**src/rtl/sdram_frame_sched.sv**
```systemverilog
// Double-buffered frame scheduler: arbitrates write and read SDRAM bursts
// between two frame buffers, tracking per-direction offsets and buffer swaps.
module sdram_frame_sched #(
  parameter logic [9:0]  BURST_LEN   = 10'd256,
  parameter logic [20:0] FRAME_WORDS = 21'd518400,
  parameter logic [20:0] BANK1_BASE  = 21'd524288,
  parameter logic [10:0] FIFO_DEPTH  = 11'd1024
) (
  input  logic        sys_clk,
  input  logic        sys_rst,
  input  logic        init_end,
  input  logic [10:0] wr_fifo_level,
  input  logic [10:0] rd_fifo_level,
  input  logic        wr_frame_start,
  input  logic        rd_frame_start,
  output logic        sdram_wr_req,
  output logic        sdram_rd_req,
  output logic [20:0] sdram_wr_addr,
  output logic [20:0] sdram_rd_addr,
  output logic [9:0]  wr_burst_len,
  output logic [9:0]  rd_burst_len,
  input  logic        sdram_wr_ack,
  input  logic        sdram_rd_ack,
  output logic        wr_buf,
  output logic        rd_buf,
  output logic        busy,
  output logic [1:0]  fsm_state
);

  typedef enum logic [1:0] {
    IDLE = 2'd0,
    WR   = 2'd1,
    RD   = 2'd2
  } state_t;

  state_t      state;
  logic [10:0] ack_cnt;
  logic [20:0] wr_off;
  logic [20:0] rd_off;
  logic        full_buf;
  logic        wr_pend;
  logic        rd_pend;
  logic        last_wr;

  logic        wr_need;
  logic        rd_need;
  logic        wr_clr;
  logic        rd_clr;
  logic        last_cnt;
  logic        pick_wr;
  logic [20:0] wr_off_inc;
  logic [20:0] rd_off_inc;
  logic        wr_wrap;
  logic        rd_wrap;
  logic        rd_sel_buf;
  logic [20:0] wr_start_addr;
  logic [20:0] rd_start_addr;

  assign wr_burst_len = BURST_LEN;
  assign rd_burst_len = BURST_LEN;
  assign fsm_state    = state;

  assign wr_need  = wr_fifo_level >= {1'b0, BURST_LEN};
  assign rd_need  = rd_fifo_level <= (FIFO_DEPTH - {1'b0, BURST_LEN});
  // A frame-start pulse arriving this cycle counts as already pending.
  assign wr_clr   = wr_pend | wr_frame_start;
  assign rd_clr   = rd_pend | rd_frame_start;
  assign last_cnt = ack_cnt == {1'b0, BURST_LEN - 10'd1};
  // Round-robin: on contention serve the type not served last.
  assign pick_wr  = wr_need && (!rd_need || !last_wr);

  assign wr_off_inc = wr_off + {11'd0, BURST_LEN};
  assign rd_off_inc = rd_off + {11'd0, BURST_LEN};
  assign wr_wrap    = wr_off_inc >= FRAME_WORDS;
  assign rd_wrap    = rd_off_inc >= FRAME_WORDS;

  assign rd_sel_buf    = rd_clr ? full_buf : rd_buf;
  assign wr_start_addr = (wr_buf ? BANK1_BASE : 21'd0) + (wr_clr ? 21'd0 : wr_off);
  assign rd_start_addr = (rd_sel_buf ? BANK1_BASE : 21'd0) + (rd_clr ? 21'd0 : rd_off);

  // Handshake: sdram_*_req rises on burst entry and holds until the
  // BURST_LEN-th ack of the same type; acks while idle or of the other type are dropped.
  always_ff @(posedge sys_clk) begin
    if (sys_rst) begin
      state         <= IDLE;
      sdram_wr_req  <= 1'b0;
      sdram_rd_req  <= 1'b0;
      sdram_wr_addr <= '0;
      sdram_rd_addr <= '0;
      ack_cnt       <= '0;
      wr_off        <= '0;
      rd_off        <= '0;
      wr_buf        <= 1'b0;
      rd_buf        <= 1'b1;
      full_buf      <= 1'b1;
      wr_pend       <= 1'b0;
      rd_pend       <= 1'b0;
      last_wr       <= 1'b0;
      busy          <= 1'b0;
    end else begin
      case (state)
        IDLE: begin
          if (wr_clr) begin
            wr_off  <= '0;
            wr_pend <= 1'b0;
          end
          if (rd_clr) begin
            rd_off  <= '0;
            rd_pend <= 1'b0;
            rd_buf  <= full_buf;
          end
          if (init_end && (wr_need || rd_need)) begin
            ack_cnt <= '0;
            busy    <= 1'b1;
            if (pick_wr) begin
              state         <= WR;
              sdram_wr_req  <= 1'b1;
              sdram_wr_addr <= wr_start_addr;
              last_wr       <= 1'b1;
            end else begin
              state         <= RD;
              sdram_rd_req  <= 1'b1;
              sdram_rd_addr <= rd_start_addr;
              last_wr       <= 1'b0;
            end
          end
        end

        WR: begin
          if (wr_frame_start) wr_pend <= 1'b1;
          if (rd_frame_start) rd_pend <= 1'b1;
          if (sdram_wr_ack) begin
            if (last_cnt) begin
              state        <= IDLE;
              sdram_wr_req <= 1'b0;
              busy         <= 1'b0;
              ack_cnt      <= '0;
              if (wr_clr) begin
                wr_off  <= '0;
                wr_pend <= 1'b0;
              end else if (wr_wrap) begin
                // Finished frame becomes the newest complete one for the reader.
                wr_off   <= '0;
                wr_buf   <= ~wr_buf;
                full_buf <= wr_buf;
                rd_buf   <= wr_buf;
              end else begin
                wr_off <= wr_off_inc;
              end
            end else begin
              ack_cnt <= ack_cnt + 11'd1;
            end
          end
        end

        RD: begin
          if (wr_frame_start) wr_pend <= 1'b1;
          if (rd_frame_start) rd_pend <= 1'b1;
          if (sdram_rd_ack) begin
            if (last_cnt) begin
              state        <= IDLE;
              sdram_rd_req <= 1'b0;
              busy         <= 1'b0;
              ack_cnt      <= '0;
              if (rd_clr) begin
                rd_off  <= '0;
                rd_pend <= 1'b0;
                rd_buf  <= full_buf;
              end else if (rd_wrap) begin
                rd_off <= '0;
                rd_buf <= full_buf;
              end else begin
                rd_off <= rd_off_inc;
              end
            end else begin
              ack_cnt <= ack_cnt + 11'd1;
            end
          end
        end

        default: begin
          state        <= IDLE;
          sdram_wr_req <= 1'b0;
          sdram_rd_req <= 1'b0;
          busy         <= 1'b0;
        end
      endcase
    end
  end

endmodule
```
**config.mk**
```make
export PLATFORM = asap7
export DESIGN_NAME = sdram_frame_sched
export DESIGN_NICKNAME = d
export VERILOG_FILES = /design/src/rtl/sdram_frame_sched.sv
export SDC_FILE = /design/constraint.sdc
export NUM_CORES = 1
export LEC_CHECK = 0
export BUFFER_PORTS_ARGS = -buffer_cell BUFx2_ASAP7_75t_R
export CORE_AREA = 3 3 19.7 14.9
export CORNER = TC
export DETAILED_ROUTE_END_ITERATION = 8
export DIE_AREA = 0 0 22.7 17.9
export PLACE_DENSITY = 0.65
export SLEW_MARGIN = 40
export SYNTH_ARGS = -nofsm -noshare
export SYNTH_HDL_FRONTEND = slang
export SYNTH_SLANG_ARGS = --single-unit
```
**constraint.sdc**
```tcl
# times in ps, capacitances in fF
create_clock -name sys_clk -period 395 [get_ports sys_clk]
set_input_delay 19.75 -clock sys_clk [delete_from_list [all_inputs] [get_ports sys_clk]]
set_output_delay 19.75 -clock sys_clk [all_outputs]
set_load 0.5 [all_outputs]
```
-- After elaboration in Yosys (flattened, before gate mapping)
Cells that the tools add are included.
- flip-flop bits (word level): 106
- add/sub/neg operators: 5
- magnitude comparators: 4
- equality and inequality tests: 15
- mux-type cells: 62
- bitwise operators: 7
- reductions and logical operators: 23
- operators with widths (cell ; number):
    21-bit two-way mux ; 10
    21-bit one-hot mux with 2 select lines ; 2
    11-bit two-way mux ; 4
    20-bit by 21-bit adder with 21-bit output ; 2
    21-bit by 9-bit adder with 21-bit output, second input constant ; 2
    21-bit by 19-bit >= comparator with 1-bit output, second input constant ; 2
    20-bit two-way mux ; 2
    11-bit one-hot mux with 3 select lines ; 1
    1-bit two-way mux ; 31
    2-bit != test, second input constant ; 11
    1-bit one-hot mux with 3 select lines ; 6
    3-bit AND reduction ; 5
    5-bit AND reduction ; 3
    11-bit by 1-bit adder with 11-bit output, second input constant ; 1
    11-bit by 8-bit == test with 1-bit output, second input constant ; 1
    11-bit by 9-bit >= comparator with 1-bit output, second input constant ; 1
    11-bit by 10-bit <= comparator with 1-bit output, second input constant ; 1
    2-bit two-way mux ; 5
    8-bit AND reduction ; 1
    2-bit one-hot mux with 3 select lines ; 1
    2-bit AND reduction ; 3
    1-bit NOT ; 5
    4-bit AND reduction ; 1
    2-bit nonzero test ; 2
    9 further kinds ; 13

-- Depth between registers and ports, before layout
Gate-level depths: netlist (run 1).
- depth in word-level cells: 7
- gate-level depth with buffers: 9
- mapped depth without buffers: 6

-- Worst setup path before layout (run 1)
Ideal clock, no wire load.
- path type: register -> register
- start: register wr_off[11]
- end: register wr_off[17]
- library setup time: 21.6 ps
- arrival time: 308.6 ps
- required time: 373.4 ps
- setup slack: 64.8 ps
- cell stages (with the launch flop): 8
- buffers on the path: 1
- clock period less this slack: 330.2 ps
- cells stage by stage: DFFHQNx1 > OR5x1 > OR4x1 > AO211x2 > OR2x2 > BUFx6f > OR3x1 > OAI21x1
- cells in the longest elaborated chain, start to end: 7
- ends and longest elaborated chain (what ; line ; text):
    from (decl) ; 38 ; logic [20:0] wr_off;
    from (signal assigned) ; 148 ; wr_off <= wr_off_inc;
    21-bit by 9-bit adder with 21-bit output (*) ; 72 ; assign wr_off_inc = wr_off + {11'd0, BURST_LEN};
    21-bit by 19-bit >= comparator with 1-bit output ; 74 ; assign wr_wrap = wr_off_inc >= FRAME_WORDS;
    21-bit two-way mux (*) ; 141 ; end else if (wr_wrap) begin
    21-bit two-way mux (*) ; 138 ; if (wr_clr) begin
    21-bit two-way mux (*) ; 133 ; if (last_cnt) begin
    21-bit two-way mux (*) ; 132 ; if (sdram_wr_ack) begin
    21-bit one-hot mux with 2 select lines (*) ; 101 ; case (state)
Mark *: on every way between the ends. The rest lies on a longest branch, timed or not. The select of a mux whose other input is x is not followed.
A chain may end at the register's enable or synchronous reset.

-- Worst setup path after layout (run 1)
- start: register state[1], in the netlist fsm_state[1]
- end: register sdram_rd_addr[4]
- cells in the longest elaborated chain, start to end: 2
- ends and longest elaborated chain (what ; line ; text):
    from (decl) ; 36 ; state_t state;
    from (signal assigned) ; 85 ; state <= IDLE;
    from (signal assigned) ; 116 ; state <= WR;
    from (signal assigned) ; 121 ; state <= RD;
    2-bit zero test ; 101 ;
    3-bit AND reduction (no source line) ; -- ;
    to (signal assigned) ; 123 ; sdram_rd_addr <= rd_start_addr;
    to (decl) ; 19 ; output logic [20:0] sdram_rd_addr,
Every way passes these cells.

==> qor.txt, run 1 <==
Worst path slowest cell -> DFFHQNx1
Pre-antenna DRT Iters -> 4
CTS clk-pin slew, worst paths -> 34 ps
Total GRT Usage -> 4.85%
worst-path fanout max -> 22
Util after Layout -> 44.2%
clock buffer depth -> 2
Buffers on Ports -> 69
area of the multi-input gates -> 38.4 µm²
reg2reg setup slack -> 36 ps
Yosys reg bits -> 106
CP peak stage delay -> 89 ps
largest net degree at the start of global routing -> 29
Slew @ Worst Pin -> 155 ps
Yosys cell types -> 35
Setup crit start kind -> register
fin nets -> 714
post-CTS resize count -> 0
post-cts hold buffer count -> 4
row count -> 43
Final Cell Area -> 85.3 µm²
Worst Hold End -> fsm_state[0]$_SDFFE_PP0P_
CP Cell Sequence -> NAND2x1, AO211x2, OR2x2, OR2x2, BUFx3, NAND2x1, AOI21x1
CTS tree -> built
area growth from synthesis to layout -> 11.0%
WP buf/inv -> 1
worst skew pair latency -> 69 ps
DRC -> 0
cell family with most CP delay -> simple AND/OR/NAND/NOR gates
hold path cells -> 4
Max Freq -> 2790 MHz
Mapped Area -> 76.9 µm²
Reg area -> 30.9 µm²
Starting Density -> 39.8%
Final Critical Period -> 359 ps
status -> completed
number of diodes -> 0
CP Data Required Time -> 450 ps
Tcrit/Tclk final -> 90.9%
unrepaired setup endpoints after global routing -> no
Root Driver -> BUFx4
top_reg_cell synth -> DFFHQNx1
initial drt markers -> 106
RePlAce Congestion -> 0.523
CP Data Arrival Time -> 414 ps
Die X -> 22.7 µm
Clock Skew -> 6.18 ps
routed vias -> 5325
first-pass GRT wire length -> 2560 µm
Mapped Cells -> 621
total CTS buffers -> 9
DP Area -> 82.4 µm²
die area -> 406 µm²
r2r worst-path depth -> 7
post-route ant nets -> 0
core area -> 193 µm²
Avg Vias per Cell -> 6.86
maxcap violations -> 0
WL/cell -> 2.12 µm
number of post-CTS setup repair buffers -> 0
sequential element share of the synthesized area -> 40.2%
Hold Path Class -> primary input to register
H-tree Lvls -> 3
commonest non-fill, non-tap cell in the layout -> DFFHQNx1
pwr/cell area -> 7400 nW/µm²
final hold violation count -> 0
total gr overflow -> 0
I/O pin count -> 98
worst hold start -> sys_rst
filler instances -> 940
Leak Pwr -> 78.7 nW
worst vdd ir -> 4040 µV
vias in the first global route -> 4968
dpl hpwl -> 1280 µm
setup TNS -> 0 ps
Post-Route WL -> 1650 µm
share of layout cells above drive strength 1 -> 30.3%
RR Startpoint -> fsm_state[1]$_SDFFE_PP0P_
Final setup viols -> 0
Slew Limit Fails -> 0
Slew HR -> 51.6%
reg-to-reg endpoint -> sdram_rd_addr[4]$_SDFFE_PP0P_
yosys warns -> 1
Vert. Die Dim -> 17.9 µm
Syn Area/Cell -> 0.124 µm²
asr flop ratio synth -> 0%
CP Capture Type -> register
most frequent cells in the layout -> DFFHQNx1 (106), INVx1 (79), BUFx2 (73)
CTS sink count -> 106
critical setup path kind -> register to register
==> sequential cells by signal (all words and copies together) (netlist names) <==
signal / count
last_wr: 1
wr_off: 21
sdram_wr_addr: 21
ack_cnt: 11
wr_buf: 1
rd_off: 21
sdram_rd_addr: 21
fsm_state: 2
sdram_rd_req: 1
rd_buf: 1
sdram_wr_req: 1
rd_pend: 1
wr_pend: 1
busy: 1
full_buf: 1
==> power breakdown <==
group	leakage, nW	total (mW)	switching [mW]	internal, mW
Sequential	23.2	0.326	0.00396	0.322
Combinational	52.1	0.0807	0.0496	0.0311
Clock	3.41	0.224	0.122	0.102
==> per-stage QoR <==
step / power (mW) / instances / setup slack, ps / hold slack (ps)
2_1_floorplan: 0.409 / 639 / 64.8 / 51.6
3_3_place_gp: 0.420 / 756 / 51.6 / 46.7
3_5_place_dp: 0.420 / 756 / 47.3 / 48.4
4_1_cts: 0.635 / 776 / 42.0 / 0.121
5_1_grt: 0.647 / 776 / 24.3 / 0.203
6_report: 0.631 / 776 / 36.0 / 3.32
==> how the worst max path moves through the flow <==
stage,from,endpoint,slack [ps],cells after the start
after floorplan,wr_off[11]$_SDFFE_PP0P_,wr_off[17]$_SDFFE_PP0P_,65,7
after global placement,wr_off[10]$_SDFFE_PP0P_,wr_off[17]$_SDFFE_PP0P_,52,6
after detailed placement,fsm_state[1]$_SDFFE_PP0P_,sdram_rd_addr[4]$_SDFFE_PP0P_,47,7
after CTS,fsm_state[1]$_SDFFE_PP0P_,sdram_rd_addr[4]$_SDFFE_PP0P_,42,7
after global routing,fsm_state[1]$_SDFFE_PP0P_,sdram_rd_addr[7]$_SDFFE_PP0P_,24,7
final,fsm_state[1]$_SDFFE_PP0P_,sdram_rd_addr[4]$_SDFFE_PP0P_,36,7
==> routing by layer <==
layer  GRT usage (%)  wire length, µm
M2              11.1              701
M3              8.60              715
M4              2.60              163
M5              1.45               65
M6                 0                0
M7                 0                0
==> Yosys cell counts (2+ instances only) <==
master	n	area (µm²)
DFFHQNx1	106	30.9
AND3x1	22	1.92
OR4x1	14	1.43
BUFx2	47	3.43
OR3x1	54	4.72
AO32x1	2	0.233
OA21x2	39	3.98
INVx1	79	3.46
XOR2x2	2	0.321
OR5x1	3	0.350
OAI21x1	15	1.75
NOR2x1	34	2.97
AOI211x1	2	0.350
XNOR2x2	4	0.642
OA211x2	18	2.10
OR2x2	11	0.962
NAND2x1	37	3.24
AO21x1	38	3.32
AND2x2	26	2.27
AO211x2	3	0.700
AOI21x1	41	4.78
BUFx6f	3	0.437
AND4x1	4	0.408
OAI22x1	6	0.875
==> worst reg2reg max path: stages, from the launching register on <==
cell      delay [ps]
DFFHQNx1          89
NAND2x1           40
AO211x2           38
OR2x2             30
OR2x2             54
BUFx3             61
NAND2x1           19
AOI21x1           13
==> area by class of cell <==
class / count / share of cell area, %
tie cells: 20 / 1.03
repair buffers: 86 / 7.57
multi-input cells: 382 / 45.0
well taps: 86 / 2.94
clock buffers: 11 / 2.10
inverters: 80 / 4.12
flip-flops and latches: 106 / 36.2
clock inverters: 5 / 0.975
==> cell families (layout without fill, tap and decap cells) <==
group / count (synthesis) / in the layout / share of synthesized area, %
simple gates: 208 / 208 / 24.3
fa+ha+maj: 1 / 1 / 0.171
flops: 106 / 106 / 40.2
buf+inv: 131 / 182 / 9.71
compound gates: 167 / 167 / 24.2
other cells: 2 / 20 / 0.114
xor+xnor: 6 / 6 / 1.25
No activity file was read; power rests on OpenSTA's default activity.
==> inputs of run 2 (changes only) <==
Settings changed: CTS_BUF_LIST set to BUFx2_ASAP7_75t_R.
==> run 2 against run 1 <==
  * Global-route usage about the same
  * Non-clock buffer count increased by 8
  * Critical path type unchanged
  * Clock skew increased by 3.6 ps
  * Via count about the same
  * Largest power group unchanged
  * Die area did not move
==> qor.txt, run 2 (same netlist as run 1, synthesis figures left out) <==
post-cts hold buffer count -> 12
Worst Hold End -> sdram_wr_req$_SDFFE_PP0P_
share of layout cells above drive strength 1 -> 31.1%
critical setup path kind -> register to register
filler instances -> 953
total CTS buffers -> 9
unrepaired setup endpoints after global routing -> no
post-CTS resize count -> 0
H-tree Lvls -> 3
reg-to-reg endpoint -> sdram_rd_addr[4]$_SDFFE_PP0P_
Tcrit/Tclk final -> 93.3%
Final setup viols -> 0
I/O pin count -> 98
area growth from synthesis to layout -> 10.5%
Leak Pwr -> 77.7 nW
CTS sink count -> 106
Reg area -> 30.9 µm²
CP Launch Point -> fsm_state[1]$_SDFFE_PP0P_
Post-Route WL -> 1660 µm
DRC -> 0
first-pass GRT wire length -> 2570 µm
sequential share of power -> 57.4%
CP Data Arrival Time -> 428 ps
Slew Limit Fails -> 0
Final Critical Period -> 369 ps
setup TNS -> 0 ps
worst skew pair latency -> 78 ps
worst-path fanout max -> 22
worst setup margin -> 26.5 ps
Avg Vias per Cell -> 6.80
Int Pwr -> 0.392 mW
initial drt markers -> 124
reg2reg setup slack -> 26 ps
DP Area -> 82.4 µm²
WL/cell -> 2.11 µm
RR Startpoint -> fsm_state[1]$_SDFFE_PP0P_
RePlAce Congestion -> 0.523
Slew HR -> 51.1%
die area -> 406 µm²
Setup crit start kind -> register
worst hold start -> sys_rst
Buffers on Ports -> 69
Clock power frac -> 28.1%
post-route ant nets -> 0
Sw Ratio -> 31.0%
final hold violation count -> 0
Total GRT Usage -> 4.87%
maxcap violations -> 0
r2r worst-path depth -> 7
Worst Setup Slack post-DPL -> 47.3 ps
Starting Density -> 39.8%
Final Cell Area -> 84.9 µm²
commonest non-fill, non-tap cell in the layout -> DFFHQNx1
Logic pwr share -> 14.6%
fin nets -> 722
total gr overflow -> 0
Max Freq -> 2710 MHz
most frequent cells in the layout -> DFFHQNx1 (106), BUFx2 (90), INVx1 (79)
vias in the first global route -> 4993
Slew @ Worst Pin -> 156 ps
status -> completed
row count -> 43
hold path cells -> 5
clock buffer depth -> 2
CTS clk-pin slew, worst paths -> 59 ps
number of diodes -> 0
Root Driver -> BUFx2
number of post-CTS setup repair buffers -> 0
Hold Path Class -> primary input to register
dpl hpwl -> 1280 µm
Vert. Die Dim -> 17.9 µm
largest net degree at the start of global routing -> 29
Pre-antenna DRT Iters -> 4
area of the multi-input gates -> 38.4 µm²
Die X -> 22.7 µm
worst vdd ir -> 3520 µV
CTS tree -> built
core area -> 193 µm²
Power Total -> 0.569 mW
Sw Pwr -> 0.176 mW
CP Data Required Time -> 454 ps
Clock Skew -> 9.73 ps
CP Capture Type -> register
pwr/cell area -> 6700 nW/µm²
routed vias -> 5330
run 2: area by class of cell:
| cell class | instances | area share, % |
|---|---|---|
| Tap cell | 86 | 2.95 |
| Sequential cell | 106 | 36.4 |
| Timing Repair Buffer | 94 | 8.29 |
| Tie cell | 20 | 1.03 |
| Clock buffer | 9 | 0.773 |
| Inverter | 80 | 4.14 |
| Clock inverter | 7 | 1.18 |
| Multi-Input combinational cell | 382 | 45.2 |
run 2: power groups by stage:
stage / logic, mW / clock network (mW) / registers, mW
5_1_grt: 0.0875 / 0.171 / 0.327
3_5_place_dp: 0.0798 / 0 / 0.341
6_report: 0.0828 / 0.160 / 0.326
3_3_place_gp: 0.0792 / 0 / 0.341
2_1_floorplan: 0.0685 / 0 / 0.340
4_1_cts: 0.0825 / 0.163 / 0.326
run 2: how the worst max path moves through the flow:
stage,slack [ps],depth (start not counted),endpoint
3_5_place_dp,47,7,sdram_rd_addr[4]$_SDFFE_PP0P_
5_1_grt,16,7,sdram_rd_addr[7]$_SDFFE_PP0P_
2_1_floorplan,65,7,wr_off[17]$_SDFFE_PP0P_
6_report,26,7,sdram_rd_addr[4]$_SDFFE_PP0P_
4_1_cts,34,7,sdram_rd_addr[4]$_SDFFE_PP0P_
3_3_place_gp,52,6,wr_off[17]$_SDFFE_PP0P_
run 2: worst max-delay path, cell delays in order (launching register included):
cell	delay, ps
DFFHQNx1	95
NAND2x1	41
AO211x2	38
OR2x2	30
OR2x2	52
BUFx3	50
NAND2x1	17
AOI21x1	13
run 2: per-layer routing:
layer  wire length [µm]  vias up  global-route usage [%]
M1                    -     2188                       -
M2                  717     2832                    11.3
M3                  716      244                    8.62
M4                  155       66                    2.36
M5                   67        0                    1.57
M6                    0        0                       0
M7                    0        -                       0
run 2: metrics by stage:
step	hold WS (ps)	cells	utilization, %
4_1_cts	2.19	784	44.0
5_1_grt	3.66	784	44.0
2_1_floorplan	51.6	639	-
3_5_place_dp	48.4	756	42.7
3_3_place_gp	46.7	756	42.7
6_report	8.63	784	44.0
